## src/rtl/pipe_pkg.sv

```systemverilog
// Shared definitions for the elastic pipeline-stage registers of the MIPS core.
// Latency: n/a (constants only).
// Backpressure: n/a.
package pipe_pkg;

    localparam int PC_W    = 32;
    localparam int INSTR_W = 32;

    // Value the PC outputs take out of reset (boot vector of the core).
    localparam logic [PC_W-1:0]    PC_RESET_DEFAULT = 32'h0000_3000;

    // Instruction word presented while a stage holds no bundle (sll $0,$0,0).
    localparam logic [INSTR_W-1:0] NOP_INSTR        = 32'h0;

endpackage

```

## src/rtl/pipe_bundle_reg.sv

```systemverilog
// Payload register for one pipeline bundle (pc, pc4, pc8, instr, data lanes).
// Latency: 1 cycle from load to q_*.
// Backpressure: none; the parent decides when to load or clear.
// Ports: clk/reset (sync, active-high); load captures all d_* fields;
//        clr_instr (when not loading) overwrites only the instruction with a nop;
//        q_* are the registered fields.
module pipe_bundle_reg
    import pipe_pkg::*;
#(
    parameter int              DATA_W    = 32,
    parameter int              NUM_LANES = 5,
    parameter logic [PC_W-1:0] PC_RESET  = PC_RESET_DEFAULT
) (
    input  logic                          clk,
    input  logic                          reset,
    input  logic                          load,
    input  logic                          clr_instr,
    input  logic [PC_W-1:0]               d_pc,
    input  logic [PC_W-1:0]               d_pc4,
    input  logic [PC_W-1:0]               d_pc8,
    input  logic [INSTR_W-1:0]            d_instr,
    input  logic [NUM_LANES*DATA_W-1:0]   d_data,
    output logic [PC_W-1:0]               q_pc,
    output logic [PC_W-1:0]               q_pc4,
    output logic [PC_W-1:0]               q_pc8,
    output logic [INSTR_W-1:0]            q_instr,
    output logic [NUM_LANES*DATA_W-1:0]   q_data
);

    logic [PC_W-1:0]             pc_q, pc4_q, pc8_q;
    logic [INSTR_W-1:0]          instr_q;
    logic [NUM_LANES*DATA_W-1:0] data_q;

    always_ff @(posedge clk) begin
        if (reset) begin
            pc_q    <= PC_RESET;
            pc4_q   <= PC_RESET;
            pc8_q   <= PC_RESET;
            instr_q <= NOP_INSTR;
            data_q  <= '0;
        end else if (load) begin
            pc_q    <= d_pc;
            pc4_q   <= d_pc4;
            pc8_q   <= d_pc8;
            instr_q <= d_instr;
            data_q  <= d_data;
        end else if (clr_instr) begin
            // PC and data keep their last values; only the instruction is killed.
            instr_q <= NOP_INSTR;
        end
    end

    assign q_pc    = pc_q;
    assign q_pc4   = pc4_q;
    assign q_pc8   = pc8_q;
    assign q_instr = instr_q;
    assign q_data  = data_q;

endmodule

```

## src/rtl/pipe_stage_elastic.sv

```systemverilog
// Elastic pipeline-stage register: main entry drives outputs, skid entry absorbs one bundle.
// Latency: 1 cycle input->output when unstalled, 1 bundle/cycle throughput.
// Backpressure: in_ready is a flop (= skid empty); drops the cycle after the skid fills.
// Ports: clk/reset (sync, active-high), flush (sync kill), in_* upstream bundle with
//        in_valid/in_ready, out_* registered bundle with out_valid/out_ready,
//        bubble_cnt = saturating count of cycles with out_valid low.
module pipe_stage_elastic
    import pipe_pkg::*;
#(
    parameter int              DATA_W    = 32,
    parameter int              NUM_LANES = 5,
    parameter logic [PC_W-1:0] PC_RESET  = PC_RESET_DEFAULT,
    parameter int              CNT_W     = 32
) (
    input  logic                          clk,
    input  logic                          reset,
    input  logic                          flush,
    input  logic                          in_valid,
    output logic                          in_ready,
    input  logic [PC_W-1:0]               in_pc,
    input  logic [PC_W-1:0]               in_pc4,
    input  logic [PC_W-1:0]               in_pc8,
    input  logic [INSTR_W-1:0]            in_instr,
    input  logic [NUM_LANES*DATA_W-1:0]   in_data,
    output logic                          out_valid,
    input  logic                          out_ready,
    output logic [PC_W-1:0]               out_pc,
    output logic [PC_W-1:0]               out_pc4,
    output logic [PC_W-1:0]               out_pc8,
    output logic [INSTR_W-1:0]            out_instr,
    output logic [NUM_LANES*DATA_W-1:0]   out_data,
    output logic [CNT_W-1:0]              bubble_cnt
);

    logic main_valid_q, main_valid_d;
    logic skid_valid_q, skid_valid_d;
    logic in_ready_q;
    logic [CNT_W-1:0] bubble_q;

    logic in_fire, out_fire, main_take;
    logic main_load, main_from_skid, main_clr, skid_load;

    logic [PC_W-1:0]             skid_pc, skid_pc4, skid_pc8;
    logic [INSTR_W-1:0]          skid_instr;
    logic [NUM_LANES*DATA_W-1:0] skid_data;

    assign in_fire   = in_valid && in_ready_q;
    assign out_fire  = main_valid_q && out_ready;
    // Main can be written when it is empty or its bundle leaves this cycle.
    assign main_take = !main_valid_q || out_fire;

    always_comb begin
        main_valid_d   = main_valid_q;
        skid_valid_d   = skid_valid_q;
        main_load      = 1'b0;
        main_from_skid = 1'b0;
        main_clr       = 1'b0;
        skid_load      = 1'b0;
        if (flush) begin
            main_valid_d = 1'b0;
            skid_valid_d = 1'b0;
            main_clr     = 1'b1;
        end else if (main_take) begin
            if (skid_valid_q) begin
                // Oldest bundle first: skid moves forward before any new input.
                main_load      = 1'b1;
                main_from_skid = 1'b1;
                main_valid_d   = 1'b1;
                skid_load      = in_fire;
                skid_valid_d   = in_fire;
            end else if (in_fire) begin
                main_load    = 1'b1;
                main_valid_d = 1'b1;
            end else begin
                main_valid_d = 1'b0;
                main_clr     = 1'b1;
            end
        end else if (in_fire) begin
            skid_load    = 1'b1;
            skid_valid_d = 1'b1;
        end
    end

    always_ff @(posedge clk) begin
        if (reset) begin
            main_valid_q <= 1'b0;
            skid_valid_q <= 1'b0;
            in_ready_q   <= 1'b1;
            bubble_q     <= '0;
        end else begin
            main_valid_q <= main_valid_d;
            skid_valid_q <= skid_valid_d;
            in_ready_q   <= !skid_valid_d;
            // Counts the pre-edge output state, independent of flush.
            if (!main_valid_q && (bubble_q != {CNT_W{1'b1}}))
                bubble_q <= bubble_q + CNT_W'(1);
        end
    end

    pipe_bundle_reg #(
        .DATA_W   (DATA_W),
        .NUM_LANES(NUM_LANES),
        .PC_RESET (PC_RESET)
    ) u_main (
        .clk      (clk),
        .reset    (reset),
        .load     (main_load),
        .clr_instr(main_clr),
        .d_pc     (main_from_skid ? skid_pc    : in_pc),
        .d_pc4    (main_from_skid ? skid_pc4   : in_pc4),
        .d_pc8    (main_from_skid ? skid_pc8   : in_pc8),
        .d_instr  (main_from_skid ? skid_instr : in_instr),
        .d_data   (main_from_skid ? skid_data  : in_data),
        .q_pc     (out_pc),
        .q_pc4    (out_pc4),
        .q_pc8    (out_pc8),
        .q_instr  (out_instr),
        .q_data   (out_data)
    );

    pipe_bundle_reg #(
        .DATA_W   (DATA_W),
        .NUM_LANES(NUM_LANES),
        .PC_RESET (PC_RESET)
    ) u_skid (
        .clk      (clk),
        .reset    (reset),
        .load     (skid_load),
        .clr_instr(1'b0),
        .d_pc     (in_pc),
        .d_pc4    (in_pc4),
        .d_pc8    (in_pc8),
        .d_instr  (in_instr),
        .d_data   (in_data),
        .q_pc     (skid_pc),
        .q_pc4    (skid_pc4),
        .q_pc8    (skid_pc8),
        .q_instr  (skid_instr),
        .q_data   (skid_data)
    );

    assign in_ready   = in_ready_q;
    assign out_valid  = main_valid_q;
    assign bubble_cnt = bubble_q;

endmodule

```

## config.mk

```make
export PLATFORM = ihp-sg13g2
export DESIGN_NAME = pipe_stage_elastic
export DESIGN_NICKNAME = d
export VERILOG_FILES = /design/src/rtl/pipe_pkg.sv /design/src/rtl/pipe_bundle_reg.sv /design/src/rtl/pipe_stage_elastic.sv
export SDC_FILE = /design/constraint.sdc
export NUM_CORES = 1
export LEC_CHECK = 0
export BUFFER_PORTS_ARGS = -buffer_cell sg13g2_buf_2
export CAP_MARGIN = 20
export CORE_MARGIN = 22
export CORE_UTILIZATION = 40
export CTS_CLUSTER_SIZE = 5
export DETAILED_ROUTE_END_ITERATION = 16
export HOLD_SLACK_MARGIN = 0.06
export PLACE_DENSITY = 0.72
export SLEW_MARGIN = 20
export SYNTH_ARGS = -nofsm -noshare
export SYNTH_HDL_FRONTEND = slang
export SYNTH_SLANG_ARGS = --single-unit
```

## constraint.sdc

```tcl
create_clock -name clk -period 3.7 [get_ports clk]
set_input_delay 0.37 -clock clk [delete_from_list [all_inputs] [get_ports clk]]
set_output_delay 0.37 -clock clk [all_outputs]
set_load 0.005 [all_outputs]
```

==> impl_metrics.py, run 1 <==
metrics = {
    "run_status": {
        "status": "finished, violations left",
        "violations": "fanout limit",
    },
    "timing": {
        "finClkSkew_ns": 0.0107,
        "clock.fmax_ghz": 0.474,
        "layout_min_cycle_time_ns": 2.11,
        "drv_fanout": 1,
        "tns_ns": 0,
        "rsz0062_at_grt": "false",
        "finalSetupViolCount": 0,
        "final-hold-violation-count": 0,
        "worst_slew_pin_slew_ns": 0.697,
        "finalMaxSlewViolations": 0,
        "fin_crit_sh_pct": 57.0,
        "max-slew-margin-rel_pct": 72.2,
    },
    "final_layout": {
        "nFillCells": 7170,
        "multiInputGateArea_um2": 20200,
        "ff_latch_area_um2": 29900,
        "fin_nets": 4899,
        "final_cells": 4611,
        "layout_common_cells": "buf_2, dfrbpq_1, tiehi, nand2_1, nor2_1",
        "syn2layout_area_growth_pct": 34.0,
        "drive_gt1_share_pct": 17.7,
        "final_common_cell": "buf_2",
        "diodes": 0,
    },
    "power_and_ir_drop": {
        "p_seq_share_pct": 46.9,
        "p_comb_share_pct": 4.8,
        "peakVddDrop_uv": 6550,
        "switching_power_mw": 3.28,
        "p_leak_nw": 4290,
        "power.internal_mw": 16.6,
        "swShare_pct": 16.5,
        "power_density_nw_per_um2": 278,
        "clockPowerShare_pct": 48.4,
    },
    "die": {
        "rows": 96,
        "io_pins": 615,
        "die_h_um": 409,
        "die_x_um": 409,
        "die-area_um2": 167000,
        "coreArea_um2": 132000,
        "taps": 0,
        "start_util_pct": 40.2,
    },
    "global_route": {
        "grt_pass1_vias": 25900,
        "grt_max_degree": 17,
        "antenna_found_initial": 0,
        "grt.total_usage_pct": 10.1,
        "grt_first_pass_wirelength_um": 196000,
        "grt_overflow_total": 0,
    },
    "route": {
        "drt-pass1-iter-count": 4,
        "wl_per_cell_um": 29.0,
        "wl_metal3_um": 55900,
        "vias": 25400,
        "final_antenna_net_count": 0,
        "drc_errors": 0,
        "via_per_inst": 5.52,
        "totalWireLength_um": 134000,
        "metal2_length_um": 74700,
        "drt-initial-drc-count": 1520,
        "dr_wl_metal4_um": 3200,
    },
    "placement": {
        "hpwl_um": 107000,
        "place_inst": 4425,
        "portBuffers": 614,
        "place_congestion": 0.590,
    },
    "cts": {
        "cts_tree": "built",
        "htree_levels": 5,
        "clk_pin_slew_ns": 0.02,
        "clk_latency_ns": 0.40,
        "cts_sinks": 611,
        "cts_setup_buffers": 0,
        "clockBufferDepth": 4,
        "cts_buffers": 172,
        "root_buffer": "buf_16",
    },
    "synthesis": {
        "synthDistinctLibCells": 29,
        "ys.flop_type": "dfrbpq_1",
        "ys_ff_latch": 611,
        "yosys_warnings": 1,
        "yosysSeqAreaShare_pct": 56.2,
        "synth.avg_cell_area_um2": 17.2,
        "netlist_instances": 3103,
        "syn_area_um2": 53300,
    },
    "setup_path": {
        "start_kind": "flip-flop",
        "criticalPathCategory": "flip-flop to flip-flop",
        "critical_path_required_ns": 3.94,
        "crit_path_end_kind": "flip-flop",
        "critPathMaxFanout": 8,
        "cp.arrival_ns": 2.35,
    },
    "job": {
        "cap_violations": 0,
    },
    "min_path": {
        "hp-class": "input port to flip-flop",
    },
}
[stage by stage]
stage / total power [mW] / hold WS (ns) / cell area [um2] / setup slack (ns) / util (%)
5_1_grt: 20.3 / 0.0600 / 71400 / 1.27 / 53.9
2_1_floorplan: 9.81 / 0.278 / 57700 / 2.34 / -
6_report: 19.9 / 0.157 / 71400 / 1.59 / 53.9
4_1_cts: 19.9 / 0.0602 / 71300 / 1.43 / 53.8
3_3_place_gp: 10.3 / 0.285 / 63200 / 1.42 / 47.7
3_5_place_dp: 10.3 / 0.290 / 63200 / 1.37 / 47.7
[final timing paths]
path	slack (ns)	depth (start not counted)	end	from
hold / removal	0.16	3	u_skid.q_data[121]$_SDFFE_PP0P_	in_data[121]
hold reg to reg	0.29	2	u_skid.q_instr[8]$_SDFFE_PP0P_	u_skid.q_instr[8]$_SDFFE_PP0P_
setup / recovery	1.59	8	u_main.q_pc[14]$_SDFFE_PP0P_	out_valid$_SDFFE_PP0P_
setup reg to reg	1.59	8	u_main.q_pc[14]$_SDFFE_PP0P_	out_valid$_SDFFE_PP0P_
[power by group through the flow]
stage                     registers, mW  logic, mW  clock network, mW
final                              9.31      0.949               9.61
after global routing               9.32       1.05               9.96
after CTS                          9.31      0.935               9.65
after detailed placement           9.37      0.925                  0
after global placement             9.36      0.921                  0
after floorplan                    9.35      0.464                  0
[registers in the layout, indices dropped and copies added, names as in the netlist, 32 cells and up]
signal / cells
u_main.q_instr: 32
u_skid.q_data: 160
u_main.q_pc8: 32
u_main.q_data: 160
u_main.q_pc4: 32
u_main.q_pc: 32
u_skid.q_pc8: 32
u_skid.q_pc: 32
u_skid.q_instr: 32
u_skid.q_pc4: 32
bubble_cnt: 32
[cell type report]
cell class / count / share of cell area [%]
Inverter: 72 / 0.549
Sequential cell: 611 / 41.9
Clock inverter: 1 / 0.00763
Tie cell: 611 / 6.21
Multi-Input combinational cell: 2158 / 28.3
Clock buffer: 178 / 11.3
Timing Repair Buffer: 980 / 11.7
[per-layer routing]
metal	track usage [%]	vias up	part of all wire (%)
Metal1	-	13200	-
Metal2	26.1	11800	56
Metal3	15.4	484	42
Metal4	0.0632	0	2.4
Metal5	0	-	0
[worst max-delay path, stage by stage (launching register included)]
cell      delay, ns
dfrbpq_1       0.28
nor2b_1        0.24
nand2b_1       0.39
buf_4          0.26
buf_1          0.20
buf_1          0.20
buf_1          0.21
nor2_1         0.08
nor3_1         0.11
[cell usage after synthesis (8+ instances only)]
cell,count,area [um2]
a21oi_1,303,2750
a22oi_1,64,694
buf_1,81,588
buf_2,123,1120
buf_4,36,523
buf_8,21,495
dfrbpq_1,611,29900
inv_1,72,392
mux2_1,269,4880
nand2_1,600,4350
nand3_1,18,163
nor2_1,561,4070
nor2b_1,16,145
nor3_1,262,2380
nor3_2,8,131
o21ai_1,13,118
or3_1,9,114
[timing repair]
action                                 in CTS  in global routing
endpoints found under the hold margin       1                  6
hold buffers                                1                  6
gates resized for setup                     0                  0
[kinds of logic after synthesis]
family / after synthesis / synth area share (%)
buffers and inverters: 333 / 5.84
other: 1 / 0.0136
muxes: 269 / 9.16
AOI/OAI and AO/OA: 381 / 6.71
and+or+nand+nor: 1508 / 22.1
DFF: 611 / 56.2
Power figures use the tool's default switching activity.
==> run 2, diff against run 1 <==
--- a/config.mk
+++ b/config.mk
@@ -5,6 +5,7 @@
 export SDC_FILE = /design/constraint.sdc
 export NUM_CORES = 1
 export LEC_CHECK = 0
+export ABC_AREA = 1
 export BUFFER_PORTS_ARGS = -buffer_cell sg13g2_buf_2
 export CAP_MARGIN = 20
 export CORE_MARGIN = 22
@@ -12,7 +13,7 @@
 export CTS_CLUSTER_SIZE = 5
 export DETAILED_ROUTE_END_ITERATION = 16
 export HOLD_SLACK_MARGIN = 0.06
-export PLACE_DENSITY = 0.72
+export PLACE_DENSITY = 0.74
 export SLEW_MARGIN = 20
 export SYNTH_ARGS = -nofsm -noshare
 export SYNTH_HDL_FRONTEND = slang
==> constraint.sdc (replaced) <==
create_clock -name clk -period 1.7 [get_ports clk]
set_input_delay 0.17 -clock clk [delete_from_list [all_inputs] [get_ports clk]]
set_output_delay 0.17 -clock clk [all_outputs]
set_load 0.005 [all_outputs]
==> run 2 against run 1 <==
  * The flow still finishes with violations (fanout limit)
  * Synthesized cell count up 8.4%
  * Utilization is 6.1 points higher
  * Register-to-register slack worse by 1.5 ns
  * Worst setup slack got worse by 1.5 ns
  * Via count rose by 14%
  * Synthesized area fell by 2.6%
  * Largest power group unchanged
  * Sequential power increased by 120%
  * Cell count up 15%
  * Critical path depth rose by 3
==> impl_metrics.py, run 2 <==
metrics = {
    "run_status": {
        "status": "finished, violations left",
        "violations": "fanout limit",
    },
    "die": {
        "coreArea_um2": 129000,
        "die_x_um": 404,
        "die-area_um2": 163000,
        "rows": 95,
        "io_pins": 615,
        "die_h_um": 404,
        "taps": 0,
        "start_util_pct": 40.1,
    },
    "global_route": {
        "grt.total_usage_pct": 11.1,
        "grt_pass1_vias": 28400,
        "grt_overflow_total": 0,
        "antenna_found_initial": 0,
        "grt_first_pass_wirelength_um": 212000,
        "grt_max_degree": 17,
    },
    "route": {
        "drt-initial-drc-count": 2036,
        "drt-pass1-iter-count": 5,
        "totalWireLength_um": 144000,
        "final_antenna_net_count": 0,
        "drc_errors": 0,
        "via_per_inst": 5.48,
        "vias": 29100,
        "wl_per_cell_um": 27.2,
    },
    "setup_path": {
        "critical_path_required_ns": 1.96,
        "cp_num_buf_inv": 2,
        "crit_path_end_kind": "flip-flop",
        "cpLargestDelayFamily": "simple AND/OR/NAND/NOR gates",
        "critPathMaxFanout": 3,
        "start_kind": "flip-flop",
        "critPathSlowestCell": "nand3_1",
        "cp_cell_sequence": "nand2_2, nor2b_2, nand3_1, buf_1, nor2b_2, nand4_1, nor3_2, nand3_1, buf_1, o21ai_1, nor2_1",
        "criticalPathCategory": "flip-flop to flip-flop",
        "cp.arrival_ns": 1.90,
        "slowest_delay_ns": 0.21,
    },
    "final_layout": {
        "fin_nets": 5588,
        "diodes": 0,
        "final_cells": 5300,
        "layout_common_cells": "o21ai_1, buf_2, a21oi_1, tiehi, dfrbpq_1",
        "fin_util_pct": 60.0,
        "nFillCells": 6401,
        "final_common_cell": "o21ai_1",
        "drive_gt1_share_pct": 18.5,
        "syn2layout_area_growth_pct": 49.5,
    },
    "synthesis": {
        "yosys.area.top_type": "dfrbpq_1",
        "synthDistinctLibCells": 26,
        "ys.flop_type": "dfrbpq_1",
        "yosys.cell_count.top_type": "o21ai_1",
        "netlist_instances": 3363,
        "synth_common_cells": "o21ai_1, a21oi_1, dfrbpq_1",
        "synth.avg_cell_area_um2": 15.4,
        "yosysSeqAreaShare_pct": 57.7,
        "yosys_warnings": 1,
        "ys_ff_latch": 611,
        "syn_area_um2": 51900,
        "synth.area.top_cells": "dfrbpq_1, o21ai_1, a21oi_1",
        "synth_top_area_share_pct": 57.7,
    },
    "timing": {
        "fin_crit_sh_pct": 96.4,
        "layout_min_cycle_time_ns": 1.64,
        "rsz0062_at_grt": "true",
        "clock.fmax_ghz": 0.610,
        "finalSetupViolCount": 0,
        "finalMaxSlewViolations": 0,
        "final-hold-violation-count": 0,
        "max-slew-margin-rel_pct": 84.3,
        "worst_slew_pin_slew_ns": 0.395,
        "finClkSkew_ns": 0.00934,
        "drv_fanout": 1,
    },
    "cts": {
        "cts_tree": "built",
        "cts_buffers": 172,
        "clk_pin_slew_ns": 0.02,
        "htree_levels": 5,
        "cts_sinks": 611,
        "root_buffer": "buf_16",
        "clk_latency_ns": 0.39,
        "clockBufferDepth": 4,
    },
    "power_and_ir_drop": {
        "power_density_nw_per_um2": 568,
        "power.internal_mw": 36.6,
        "p_leak_nw": 3910,
        "p_seq_share_pct": 46.2,
        "p_comb_share_pct": 6.3,
        "clockPowerShare_pct": 47.5,
        "swShare_pct": 17.0,
        "switching_power_mw": 7.48,
        "peakVddDrop_uv": 24500,
    },
    "placement": {
        "place_congestion": 0.612,
        "place_inst": 4814,
        "hpwl_um": 103000,
        "portBuffers": 614,
    },
    "job": {
        "cap_violations": 0,
    },
    "min_path": {
        "hp-class": "input port to flip-flop",
    },
}
==> run 2: what timing repair did <==
item	in CTS	in global routing
hold endpoints to repair	544	0
setup buffers	2	14
hold buffers	291	0
gates resized for setup	1	73
setup endpoints to repair	52	216
pin swaps	1	20
==> run 2: layer usage <==
layer	GRT usage [%]	wire length [um]
Metal5	0.118	458
Metal4	0.882	8150
Metal3	16.6	59200
Metal2	28.1	76200
==> run 2: final timing paths <==
path | startpoint | cells after the start | to | slack [ns]
setup / recovery | bubble_cnt[0]$_SDFFE_PP0P_ | 11 | bubble_cnt[18]$_SDFFE_PP0P_ | 0.06
hold / removal | in_valid | 5 | out_valid$_SDFFE_PP0P_ | 0.22
setup reg to reg | bubble_cnt[0]$_SDFFE_PP0P_ | 11 | bubble_cnt[18]$_SDFFE_PP0P_ | 0.06
hold reg to reg | u_main.q_data[80]$_SDFFE_PP0P_ | 2 | u_main.q_data[80]$_SDFFE_PP0P_ | 0.28
==> run 2: logic make-up (layout without fill, tap and decap cells) <==
group | after synthesis | in the layout | share of synthesized area (%)
compound gates | 1481 | 1481 | 25.9
buf+inv | 853 | 2180 | 10.2
flops | 611 | 611 | 57.7
simple gates | 411 | 411 | 6.02
xor+xnor | 6 | 6 | 0.168
other cells | 1 | 611 | 0.0140
==> run 2: final cells by class <==
type                            count  area, um2  share of cell area (%)
Clock inverter                      1       5.44                 0.00701
Multi-Input combinational cell   1898      16800                    21.7
Sequential cell                   611      29900                    38.6
Clock buffer                      178       8050                    10.4
Tie cell                          611       4430                    5.71
Inverter                          577       3160                    4.07
Timing Repair Buffer             1424      15200                    19.6
==> run 2: power groups by stage <==
stage / Combinational [mW] / Clock [mW] / Sequential, mW
after floorplan: 1.00 / 0 / 20.4
after global placement: 2.14 / 0 / 20.5
after detailed placement: 2.17 / 0 / 20.5
after CTS: 2.62 / 21.0 / 20.3
after global routing: 3.03 / 21.7 / 20.4
final: 2.76 / 20.9 / 20.4
==> run 2: worst register-to-register path: stages, from the launching register on <==
cell	delay [ns]
dfrbpq_2	0.18
nand2_2	0.07
nor2b_2	0.08
nand3_1	0.14
buf_1	0.13
nor2b_2	0.08
nand4_1	0.18
nor3_2	0.13
nand3_1	0.21
buf_1	0.12
o21ai_1	0.12
nor2_1	0.07
==> run 2: metrics by stage <==
| stage | hold WS [ns] | power, mW | area [um2] | TNS [ns] | setup WS [ns] |
|---|---|---|---|---|---|
| 6_report | 0.221 | 44.1 | 77600 | 0 | 0.0607 |
| 5_1_grt | 0.166 | 45.1 | 77600 | -1.54 | -0.134 |
| 4_1_cts | 0.0724 | 43.9 | 77100 | 0 | 0.00673 |
| 3_5_place_dp | 0.277 | 22.6 | 64300 | -3.56 | -0.113 |
| 3_3_place_gp | 0.274 | 22.6 | 64300 | 0 | 0.0531 |
| 2_1_floorplan | 0.271 | 21.4 | 56300 | 0 | 0.186 |
